$ cat src/rtl/tt_bist_harness.sv
// tt_bist_harness: built-in self-test wrapper placed between the pad ring and a
// tt_um_* user design. Pads pass through when idle; on start the design is reset,
// driven with LFSR stimulus and its responses are compacted into a MISR signature
// that is compared against a golden value.
module tt_bist_harness #(
    parameter int               IN_W       = 8,
    parameter int               OUT_W      = 8,
    parameter int               SIG_W      = 16,
    parameter int               NUM_CYCLES = 256,
    parameter int               RST_CYCLES = 4,
    parameter int               LATENCY    = 1,
    parameter logic [IN_W-1:0]  STIM_POLY  = 8'h1D,
    parameter logic [IN_W-1:0]  STIM_SEED  = 8'h01,
    parameter logic [SIG_W-1:0] SIG_POLY   = 16'h1021
) (
    input  logic             clk,
    input  logic             rst_n,
    input  logic             start,
    input  logic             abort,
    input  logic [IN_W-1:0]  byp_in,
    input  logic [SIG_W-1:0] golden,
    input  logic [OUT_W-1:0] resp_in,
    output logic [IN_W-1:0]  stim_out,
    output logic             dut_rst_n,
    output logic             busy,
    output logic             done,
    output logic             pass,
    output logic [SIG_W-1:0] signature
);

    localparam logic [2:0] ST_IDLE  = 3'd0;
    localparam logic [2:0] ST_RESET = 3'd1;
    localparam logic [2:0] ST_RUN   = 3'd2;
    localparam logic [2:0] ST_DRAIN = 3'd3;
    localparam logic [2:0] ST_DONE  = 3'd4;

    // One counter covers RESET, and RUN+DRAIN as a single continuous span, so the
    // capture window can be expressed as "span index >= LATENCY".
    localparam int CNT_W = $clog2(NUM_CYCLES + LATENCY + RST_CYCLES + 1);

    localparam logic [IN_W-1:0]  SEED_EFF    = (STIM_SEED == {IN_W{1'b0}}) ?
                                               {{(IN_W-1){1'b0}}, 1'b1} : STIM_SEED;
    localparam logic [CNT_W-1:0] CNT_ONE     = 1;
    localparam logic [CNT_W:0]   CNT_EXT_ONE = 1;
    localparam logic [CNT_W-1:0] RST_LAST    = CNT_W'(RST_CYCLES - 1);
    localparam logic [CNT_W-1:0] RUN_LAST    = CNT_W'(NUM_CYCLES - 1);
    localparam logic [CNT_W-1:0] DRAIN_LAST  = CNT_W'(NUM_CYCLES + LATENCY - 1);
    localparam logic [CNT_W:0]   LAT_EXT     = (CNT_W+1)'(LATENCY);

    // Galois LFSR advance for the stimulus generator.
    function automatic logic [IN_W-1:0] lfsr_step(input logic [IN_W-1:0] v);
        return {v[IN_W-2:0], 1'b0} ^ (v[IN_W-1] ? STIM_POLY : {IN_W{1'b0}});
    endfunction

    // MISR compaction step: shift with feedback, then fold in the response.
    function automatic logic [SIG_W-1:0] misr_step(input logic [SIG_W-1:0] s,
                                                   input logic [OUT_W-1:0] r);
        return {s[SIG_W-2:0], 1'b0} ^ (s[SIG_W-1] ? SIG_POLY : {SIG_W{1'b0}}) ^ SIG_W'(r);
    endfunction

    logic [2:0]       state_r, state_next_s;
    logic [CNT_W-1:0] cnt_r, cnt_next_s;
    logic [IN_W-1:0]  lfsr_r, lfsr_next_s;
    logic [SIG_W-1:0] sig_r, sig_next_s;
    logic             pass_r, pass_next_s;
    logic             dut_rst_n_r, busy_r, done_r;
    logic             abort_s, capture_s, enter_reset_s, enter_done_s;

    // Abort only has an effect while a test is in progress.
    always_comb begin
        abort_s = abort && ((state_r == ST_RESET) || (state_r == ST_RUN) || (state_r == ST_DRAIN));
    end

    // Next-state and phase counter; abort overrides every other transition.
    always_comb begin
        state_next_s = state_r;
        cnt_next_s   = cnt_r;
        if (abort_s) begin
            state_next_s = ST_IDLE;
            cnt_next_s   = {CNT_W{1'b0}};
        end else begin
            case (state_r)
                ST_IDLE, ST_DONE: begin
                    cnt_next_s   = {CNT_W{1'b0}};
                    state_next_s = start ? ST_RESET : state_r;
                end
                ST_RESET: begin
                    if (cnt_r == RST_LAST) begin
                        state_next_s = ST_RUN;
                        cnt_next_s   = {CNT_W{1'b0}};
                    end else begin
                        cnt_next_s   = cnt_r + CNT_ONE;
                    end
                end
                ST_RUN: begin
                    if ((cnt_r == RUN_LAST) && (LATENCY == 0)) begin
                        state_next_s = ST_DONE;
                        cnt_next_s   = {CNT_W{1'b0}};
                    end else if (cnt_r == RUN_LAST) begin
                        state_next_s = ST_DRAIN;
                        cnt_next_s   = cnt_r + CNT_ONE;
                    end else begin
                        cnt_next_s   = cnt_r + CNT_ONE;
                    end
                end
                ST_DRAIN: begin
                    if (cnt_r == DRAIN_LAST) begin
                        state_next_s = ST_DONE;
                        cnt_next_s   = {CNT_W{1'b0}};
                    end else begin
                        cnt_next_s   = cnt_r + CNT_ONE;
                    end
                end
                default: begin
                    state_next_s = ST_IDLE;
                    cnt_next_s   = {CNT_W{1'b0}};
                end
            endcase
        end
    end

    // Capture window: the last NUM_CYCLES cycles of RUN+DRAIN (span index >= LATENCY).
    always_comb begin
        if ((state_r == ST_RUN) || (state_r == ST_DRAIN)) begin
            capture_s = (({1'b0, cnt_r} + CNT_EXT_ONE) > LAT_EXT);
        end else begin
            capture_s = 1'b0;
        end
    end

    // Datapath next values: LFSR, MISR and the pass verdict.
    always_comb begin
        enter_reset_s = (state_next_s == ST_RESET) && (state_r != ST_RESET);
        enter_done_s  = (state_next_s == ST_DONE) && (state_r != ST_DONE);

        if (enter_reset_s) begin
            lfsr_next_s = SEED_EFF;
        end else if (state_r == ST_RUN) begin
            lfsr_next_s = lfsr_step(lfsr_r);
        end else begin
            lfsr_next_s = lfsr_r;
        end

        if (abort_s || enter_reset_s) begin
            sig_next_s = {SIG_W{1'b0}};
        end else if (capture_s) begin
            sig_next_s = misr_step(sig_r, resp_in);
        end else begin
            sig_next_s = sig_r;
        end

        if (abort_s || enter_reset_s) begin
            pass_next_s = 1'b0;
        end else if (enter_done_s) begin
            pass_next_s = (sig_next_s == golden);
        end else begin
            pass_next_s = pass_r;
        end
    end

    // State, datapath and status registers; status flags follow the next state.
    always_ff @(posedge clk or negedge rst_n) begin
        if (!rst_n) begin
            state_r     <= ST_IDLE;
            cnt_r       <= {CNT_W{1'b0}};
            lfsr_r      <= SEED_EFF;
            sig_r       <= {SIG_W{1'b0}};
            pass_r      <= 1'b0;
            dut_rst_n_r <= 1'b0;
            busy_r      <= 1'b0;
            done_r      <= 1'b0;
        end else begin
            state_r     <= state_next_s;
            cnt_r       <= cnt_next_s;
            lfsr_r      <= lfsr_next_s;
            sig_r       <= sig_next_s;
            pass_r      <= pass_next_s;
            dut_rst_n_r <= (state_next_s != ST_RESET);
            busy_r      <= (state_next_s == ST_RESET) || (state_next_s == ST_RUN) ||
                           (state_next_s == ST_DRAIN);
            done_r      <= (state_next_s == ST_DONE);
        end
    end

    // Stimulus mux: pads pass straight through whenever no test is running.
    always_comb begin
        case (state_r)
            ST_RUN:             stim_out = lfsr_r;
            ST_RESET, ST_DRAIN: stim_out = {IN_W{1'b0}};
            default:            stim_out = byp_in;
        endcase
    end

    assign dut_rst_n = dut_rst_n_r;
    assign busy      = busy_r;
    assign done      = done_r;
    assign pass      = pass_r;
    assign signature = sig_r;

endmodule
$ cat config.mk
export PLATFORM = ihp-sg13g2
export DESIGN_NAME = tt_bist_harness
export DESIGN_NICKNAME = d
export VERILOG_FILES = /design/src/rtl/tt_bist_harness.sv
export SDC_FILE = /design/constraint.sdc
export NUM_CORES = 1
export LEC_CHECK = 0
export ABC_AREA = 1
export ABC_CLOCK_PERIOD_IN_PS = 1700
export CAP_MARGIN = 30
export CORE_MARGIN = 22
export CORE_UTILIZATION = 50
export DETAILED_ROUTE_END_ITERATION = 8
export DONT_BUFFER_PORTS = 1
export GPL_TIMING_DRIVEN = 0
export PLACE_DENSITY = 0.76
export REMOVE_ABC_BUFFERS = 1
export SYNTH_ARGS = -nofsm -noshare
export SYNTH_HDL_FRONTEND = slang
export SYNTH_SLANG_ARGS = --single-unit
$ cat constraint.sdc
create_clock -name clk -period 1.7 [get_ports clk]
set_clock_uncertainty 0.1 [all_clocks]
set_input_delay 0.085 -clock clk [delete_from_list [all_inputs] [get_ports clk]]
set_output_delay 0.085 -clock clk [all_outputs]
set_load 0.05 [all_outputs]
==> impl_metrics.json, run 1 <==
{
  "syn2layout_area_growth_pct": 9.19,
  "drive_gt1_share_pct": 13.3,
  "power.net_switching_mw": 0.723,
  "drv_fanout": 0,
  "drtAntennaViolNets": 0,
  "cts_buffer_depth": 2,
  "drt_iter0_drc": 98,
  "outcome": "complete, no violations",
  "p_leak_nw": 252,
  "synth_top_area_share_pct": 44.8,
  "clkSlewWorstSetupHoldPaths_ns": 0.04,
  "initial_core_util_pct": 51.0,
  "drt-metal2-wl_mm": 4.81,
  "p_per_area_nw_per_um2": 526,
  "hold_class": "in2reg",
  "overflow": 0,
  "clk_latency_ns": 0.23,
  "die_w_um": 136,
  "synth_top_cell_by_area": "dfrbpq_1",
  "highest_layer": "Metal4",
  "slew_headroom_pct": 77.2,
  "fmax_mhz": 628,
  "via_count": 2015,
  "r2r_end": "pass",
  "cp_max_fo": 8,
  "cp.required_ns": 1.51,
  "wl_per_cell_um": 24.8,
  "power.share.sequential_pct": 59.0,
  "core_area_sq_um": 8360,
  "tightest_slew_ns": 0.572,
  "dp_slack_ns": -0.233,
  "r2r_slack_ns": 0.12,
  "drt_wl_total_mm": 8.61,
  "arrival_ns": 1.41,
  "grt_pass1_wl_mm": 12.6,
  "cts.sink_count": 39,
  "worstSetupStartpointType": "flip-flop",
  "syn_area_sq_um": 4260,
  "period_needed_ns": 1.59,
  "pwr-share-clk_pct": 16.7,
  "ios": 64,
  "critical_path.startpoint": "done",
  "maxCapViolCount": 0,
  "swShare_pct": 29.5,
  "cell_internal_pwr_mw": 1.73,
  "grt_pass1_vias": 1999,
  "hold_viol": 0,
  "whs_endpoint": "signature[7]",
  "drv_slew": 0,
  "grt_start_max_net_pins": 40,
  "fillCellCount": 470,
  "antennaDiodeCount": 0,
  "synth_area_leaders": "dfrbpq_1, nand2_1, nand3_1, inv_1, xnor2_1",
  "dp.cells": 312,
  "place.gp.congestion": 0.495,
  "firstDrtPassIters": 4,
  "endpoint_kind": "primary output",
  "wl_metal3_mm": 3.57,
  "drc": 0,
  "avgSynthCellArea_sq_um": 13.8,
  "peakVddDrop_v": 0.00490,
  "ys_ff_latch": 39,
  "row_count": 24,
  "die-area_sq_um": 18600,
  "synth_ff_type": "dfrbpq_1",
  "yosysMostFrequentCell": "nand2_1",
  "yosys_warnings": 1,
  "grt_antenna_before_repair": 0,
  "vias_per_cell": 5.81,
  "setup_violations": 0,
  "metal4_length_um": 226,
  "synth-seq-area-share_pct": 44.8,
  "cts-root-buf": "buf_4",
  "numCtsBuffers": 9,
  "utilization_pct": 55.7,
  "period_share_pct": 93.6,
  "hold-path-cell-count": 4,
  "io_buffers": 0,
  "track_usage_pct": 6.41,
  "comb_power_share_pct": 24.3,
  "synthTopCellsByCount": "nand2_1, inv_1, dfrbpq_1",
  "fin_cells": 347,
  "final_net_count": 384,
  "synth.distinct_cells": 27,
  "htree_levels": 3,
  "tapCellCount": 0,
  "final.setup.worst_slack_ns": 0.108,
  "syn_inst": 308,
  "r2r_cells": 14,
  "total_power_mw": 2.45,
  "hpwl_mm": 6.40,
  "reg2reg_from": "cnt_r[7]",
  "critPathKind": "reg2out",
  "tritoncts": "done",
  "die_h_um": 136,
  "worstHoldStart": "resp_in[7]"
}
## sequential cells by signal, indices dropped and copies added (netlist names)
name,flops
cnt_r,9
lfsr_r,8
state_r,2
pass,1
signature,16
dut_rst_n,1
done,1
busy,1
## cell type report
type / instances / area, sq um / share of cell area (%)
multi-input cells: 209 / 1950 / 41.8
repair buffers: 36 / 361 / 7.76
inverters: 53 / 299 / 6.43
clock buffers: 9 / 131 / 2.81
clock inverters: 1 / 5.44 / 0.117
flip-flops and latches: 39 / 1910 / 41.1
## worst max-delay path, stage by stage, from the launching register on
cell and delay, ns:
dfrbpq_2 0.27, nor2_2 0.11, buf_8 0.09, inv_1 0.05
nor2_2 0.09, buf_8 0.10, inv_4 0.04, o21ai_1 0.43
## metrics by stage
stage	setup TNS (ns)	instance area [sq um]	hold slack, ns
2_1_floorplan	-0.590	4130	0.0820
3_3_place_gp	-12.44	4130	0.114
3_5_place_dp	-0.739	4210	0.114
4_1_cts	0	4480	0.0219
5_1_grt	-0.0358	4660	0.0304
6_report	0	4660	0.0234
## cell families (layout without fill, tap and decap cells)
group,count (synthesis),in the layout,synth area share (%)
buf+inv,60,99,9.96
flops,39,39,44.8
simple gates,168,168,33.7
compound gates,21,21,4.68
xor+xnor,20,20,6.81
## per-layer routing
metal,vias up,GRT usage (%)
Metal1,1076,-
Metal2,887,17.1
Metal3,52,9.47
Metal4,0,0
Metal5,-,0
## placed cells by master (no fill, tap or decap)
master / instances
nand2_1: 57
inv_1: 52
dfrbpq_1: 38
nand3_1: 34
nor2_1: 22
buf_1: 22
xnor2_1: 17
o21ai_1: 14
nor2_2: 13
buf_4: 12
nand2b_1: 9
nor3_1: 8
nand4_1: 6
nand2_2: 5
a21oi_1: 5
buf_2: 5
nor2b_2: 4
dlygate4sd3_1: 4
nor2b_1: 3
xor2_1: 3
inv_4: 2
or2_1: 2
buf_8: 2
nand2b_2: 1
and2_1: 1
a221oi_1: 1
nor4_1: 1
a21o_1: 1
nand3b_1: 1
nor3_2: 1
dfrbpq_2: 1
## worst max path at each step
stage,to,slack [ns],cells after the start
after detailed placement,pass,-0.23,13
after global placement,pass,-0.66,11
after floorplan,pass,-0.15,12
after global routing,pass,-0.02,13
final,stim_out[2],0.11,7
after CTS,stim_out[2],0.01,7
## power groups by stage
stage	registers (mW)	logic [mW]	clock network, mW
3_5_place_dp	1.46	0.503	0
2_1_floorplan	1.45	0.385	0
6_report	1.45	0.595	0.408
5_1_grt	1.45	0.650	0.455
3_3_place_gp	1.46	0.464	0
4_1_cts	1.45	0.544	0.417
## timing repair
action                                 in CTS  in global routing
endpoints found under the hold margin      44                  0
resized for setup                          13                 10
pin swaps                                   4                 11
hold buffers                                4                  0
setup endpoints to repair                  11                  4
setup buffers                               4                 12
Power figures use the tool's default switching activity.
==> inputs of run 2 (changes only) <==
--- a/config.mk
+++ b/config.mk
@@ -12,7 +12,6 @@
 export CORE_UTILIZATION = 50
 export DETAILED_ROUTE_END_ITERATION = 8
 export DONT_BUFFER_PORTS = 1
-export GPL_TIMING_DRIVEN = 0
 export PLACE_DENSITY = 0.76
 export REMOVE_ABC_BUFFERS = 1
 export SYNTH_ARGS = -nofsm -noshare
==> run 2 against run 1 <==
  * Setup slack better by 0.027 ns
  * Non-clock buffer count up 6
  * Sequential share of layout area up 0.073 points
  * Via count down 1.1%
  * Critical endpoint is now pass
==> impl_metrics.json, run 2 (synthesis gave the netlist of run 1 again) <==
{
  "drtAntennaViolNets": 0,
  "regArea_sq_um": 1910,
  "layout_common_cells": "nand2_1, inv_1, dfrbpq_1",
  "drt-metal2-wl_mm": 4.70,
  "maxCapViolCount": 0,
  "grt_setup_unrepaired": "no",
  "vias_per_cell": 5.64,
  "tightest_slew_ns": 0.541,
  "metal4_length_um": 186,
  "grt_antenna_before_repair": 0,
  "cts-root-buf": "buf_4",
  "overflow": 0,
  "highest_layer": "Metal4",
  "antennaDiodeCount": 0,
  "critical_path.startpoint": "cnt_r[7]",
  "wl_metal3_mm": 3.44,
  "r2r_slack_ns": 0.13,
  "placed_cell_area_sq_um": 4400,
  "hold_viol": 0,
  "wl_per_cell_um": 23.6,
  "io_buffers": 0,
  "firstDrtPassIters": 4,
  "ios": 64,
  "initial_core_util_pct": 51.0,
  "drv_fanout": 0,
  "whs_ns": 0.0143,
  "drc": 0,
  "grt_start_max_net_pins": 40,
  "r2r_end": "pass",
  "setup_violations": 0,
  "multi_input_area_sq_um": 1930,
  "final_area_sq_um": 4640,
  "row_count": 24,
  "cp_max_fo": 7,
  "hold-path-cell-count": 3,
  "syn2layout_area_growth_pct": 8.89,
  "peakVddDrop_v": 0.00601,
  "grt_pass1_wl_mm": 12.6,
  "drt_iter0_drc": 80,
  "die_w_um": 136,
  "clk_latency_ns": 0.22,
  "period_needed_ns": 1.57,
  "total_power_mw": 2.41,
  "final_net_count": 390,
  "p_per_area_nw_per_um2": 519,
  "r2r_cells": 15,
  "tapCellCount": 0,
  "cts.sink_count": 39,
  "whs_endpoint": "cnt_r[7]",
  "fmax_mhz": 639,
  "period_share_pct": 92.1,
  "p_leak_nw": 246,
  "hpwl_mm": 6.62,
  "largest_reg_flops": 16,
  "mostFrequentLayoutCell": "nand2_1",
  "reg2reg_from": "cnt_r[7]",
  "grt_pass1_vias": 1996,
  "dp_slack_ns": 0.0881,
  "tritoncts": "done",
  "place.gp.congestion": 0.497,
  "cts_buffer_depth": 2,
  "endpoint_kind": "flip-flop",
  "tns_ns": 0,
  "die_h_um": 136,
  "die-area_sq_um": 18600,
  "htree_levels": 3,
  "clkSlewWorstSetupHoldPaths_ns": 0.04,
  "hold_class": "in2reg",
  "cp.required_ns": 1.70,
  "final.setup.worst_slack_ns": 0.135,
  "critPathKind": "reg2reg",
  "slew_headroom_pct": 78.4,
  "via_count": 1992,
  "track_usage_pct": 6.29,
  "numCtsBuffers": 9,
  "fillCellCount": 498,
  "drive_gt1_share_pct": 11.9,
  "drt_wl_total_mm": 8.33,
  "drv_slew": 0,
  "core_area_sq_um": 8360,
  "worstSetupStartpointType": "flip-flop",
  "worstHoldStart": "abort",
  "outcome": "complete, no violations",
  "arrival_ns": 1.57
}
run 2: cell count changes in the layout (fill, tap and decap cells not counted), moves of 2 or more:
cell,delta
buf_1,+6
buf_2,+5
buf_4,-3
dlygate4sd3_1,-2
nor2_1,+2
nor2_2,-2
run 2: how the worst max path moves through the flow:
stage / end / slack [ns] / depth (start not counted)
after floorplan: pass / -0.15 / 12
after global placement: pass / 0.1 / 13
after detailed placement: pass / 0.09 / 14
after CTS: pass / 0.07 / 14
after global routing: pass / 0.006 / 14
final: pass / 0.13 / 15
run 2: through the flow:
step | cells | utilization, %
after detailed placement | 332 | 52.7
final | 353 | 55.5
after CTS | 344 | 54.7
after floorplan | 301 | -
after global placement | 332 | 52.7
after global routing | 353 | 55.5
run 2: repair_timing:
action / CTS / global route
setup buffers: 0 / 3
resized for setup: 0 / 3
setup endpoints to repair: 0 / 1
hold buffers: 2 / 0
endpoints found under the hold margin: 41 / 0
run 2: per-layer routing:
metal,global-route usage (%),vias up
Metal1,-,1080
Metal2,16.5,872
Metal3,9.45,40
Metal4,0.105,0
Metal5,0,-
run 2: layout make-up:
cell class	instances	area share, %
clock buffers	9	2.81
clock inverters	1	0.117
inverters	53	6.33
multi-input cells	209	41.5
flip-flops and latches	39	41.1
repair buffers	42	8.05
run 2: power by group:
part | total, mW | internal, mW | switching, mW
combinational | 0.591 | 0.177 | 0.414
clock | 0.390 | 0.195 | 0.194
sequential | 1.43 | 1.35 | 0.0814
total | 2.41 | 1.72 | 0.690
run 2: critical path: stages (launching register included):
cell and delay (ns):
dfrbpq_1 0.20, nor2_2 0.07, nand2_2 0.06, nor2b_2 0.08, nand3_1 0.12, buf_2 0.12, buf_2 0.11, nand3_1 0.06
nand3_1 0.12, nand2_1 0.06, nand2_1 0.07, nor2_1 0.08, nand2_1 0.07, nor2_2 0.06, nand2_1 0.05, nand2_1 0.03
==> inputs of run 3 (changes only) <==
==> constraint.sdc (replaced) <==
create_clock -name clk -period 1.7 [get_ports clk]
set_clock_uncertainty 0.1 [all_clocks]
set_input_delay 0.255 -clock clk [delete_from_list [all_inputs] [get_ports clk]]
set_output_delay 0.255 -clock clk [all_outputs]
set_load 0.05 [all_outputs]
==> run 3 against run 2 <==
  * Hold slack better by 0.018 ns
  * Largest power group unchanged
  * Via count down 0.90%
  * Critical path depth up 1
==> impl_metrics.json, run 3 (synthesis gave the netlist of run 1 again) <==
{
  "layout_common_cells": "nand2_1, inv_1, dfrbpq_1",
  "cts.sink_count": 39,
  "ios": 64,
  "worstSetupStartpointType": "flip-flop",
  "r2r_cells": 16,
  "drv_fanout": 0,
  "clk_latency_ns": 0.22,
  "grt_pass1_wl_mm": 12.9,
  "cts_buffer_depth": 2,
  "antennaDiodeCount": 0,
  "mostFrequentLayoutCell": "nand2_1",
  "final_area_sq_um": 4670,
  "track_usage_pct": 6.51,
  "p_per_area_nw_per_um2": 532,
  "fillCellCount": 489,
  "placed_cell_area_sq_um": 4500,
  "largest_reg_flops": 16,
  "slew_headroom_pct": 89.3,
  "via_count": 1974,
  "grt_antenna_before_repair": 0,
  "drt_wl_total_mm": 8.44,
  "period_share_pct": 93.2,
  "critPathKind": "reg2reg",
  "grt_pass1_vias": 1951,
  "drc": 0,
  "syn2layout_area_growth_pct": 9.53,
  "cp.required_ns": 1.71,
  "drt-metal2-wl_mm": 4.86,
  "whs_ns": 0.0322,
  "overflow": 0,
  "multi_input_area_sq_um": 1930,
  "die-area_sq_um": 18600,
  "tightest_slew_ns": 0.269,
  "hold_viol": 0,
  "metal4_length_um": 128,
  "hold_buffers": 0,
  "critical_path.startpoint": "cnt_r[7]",
  "total_power_mw": 2.49,
  "dp_slack_ns": 0.0402,
  "core_area_sq_um": 8360,
  "cp_max_fo": 8,
  "maxCapViolCount": 0,
  "r2r_end": "pass",
  "peakVddDrop_v": 0.00343,
  "endpoint_kind": "flip-flop",
  "numCtsBuffers": 9,
  "regArea_sq_um": 1910,
  "clkSlewWorstSetupHoldPaths_ns": 0.04,
  "htree_levels": 3,
  "fmax_mhz": 631,
  "outcome": "complete, no violations",
  "drv_slew": 0,
  "die_w_um": 136,
  "firstDrtPassIters": 4,
  "grt_start_max_net_pins": 40,
  "vias_per_cell": 5.64,
  "tritoncts": "done",
  "cts-root-buf": "buf_4",
  "row_count": 24,
  "hold_class": "in2async",
  "period_needed_ns": 1.58,
  "utilization_pct": 55.9,
  "wl_per_cell_um": 24.1,
  "r2r_slack_ns": 0.12,
  "tapCellCount": 0,
  "setup_violations": 0,
  "drive_gt1_share_pct": 13.4,
  "arrival_ns": 1.59,
  "reg2reg_from": "cnt_r[7]",
  "drt_iter0_drc": 92,
  "die_h_um": 136,
  "final.setup.worst_slack_ns": 0.116,
  "final_net_count": 387,
  "hpwl_mm": 6.84,
  "io_buffers": 0,
  "drtAntennaViolNets": 0,
  "p_leak_nw": 249,
  "initial_core_util_pct": 51.0,
  "place.gp.congestion": 0.496,
  "wl_metal3_mm": 3.46
}
run 3: critical path: stages, from the launching register on:
cell and delay (ns):
dfrbpq_1 0.20, nor2_2 0.08, nand2_2 0.06, nor2b_2 0.06, nand3_1 0.10, buf_1 0.10, nand2_2 0.07, buf_8 0.10
buf_2 0.09, nand2_2 0.04, nor2b_2 0.08, xor2_1 0.10, nor2_2 0.08, nand2_2 0.06, nor2_2 0.05, nand2_1 0.05
nand2_1 0.03
run 3: how the worst max path moves through the flow:
stage / cells past startpoint / endpoint / slack, ns
floorplan: 5 / stim_out[1] / -0.31
global placement: 13 / pass / 0.11
detailed placement: 14 / pass / 0.04
CTS: 14 / pass / 0.04
global route: 14 / pass / -0.004
finish: 16 / pass / 0.12
run 3: where the power goes:
group / internal (mW) / total [mW] / switching, mW
registers: 1.35 / 1.43 / 0.0805
clock network: 0.196 / 0.399 / 0.204
logic: 0.235 / 0.657 / 0.421
total: 1.78 / 2.49 / 0.705
run 3: stage by stage:
step                      instances  TNS (ns)
after floorplan                 301     -1.51
after global placement          336         0
after detailed placement        336         0
after CTS                       346         0
after global routing            350  -0.00368
final                           350         0
run 3: cell type report:
type / count / share of cell area [%]
clock buffers: 9 / 2.80
clock inverters: 1 / 0.117
repair buffers: 39 / 8.59
inverters: 53 / 6.29
multi-input cells: 209 / 41.3
flip-flops and latches: 39 / 40.9
run 3: timing repair:
item                                    4_1_cts  5_1_grt
endpoints found under the setup margin        0        1
endpoints found under the hold margin         0        0
setup buffers                                 0        4
resized for setup                             0        2
run 3: layer usage:
layer	up-vias	share of wire [%]	global-route usage, %
Metal1	1071	-	-
Metal2	873	58	17.7
Metal3	30	41	9.40
Metal4	0	1.5	0
Metal5	-	0	0
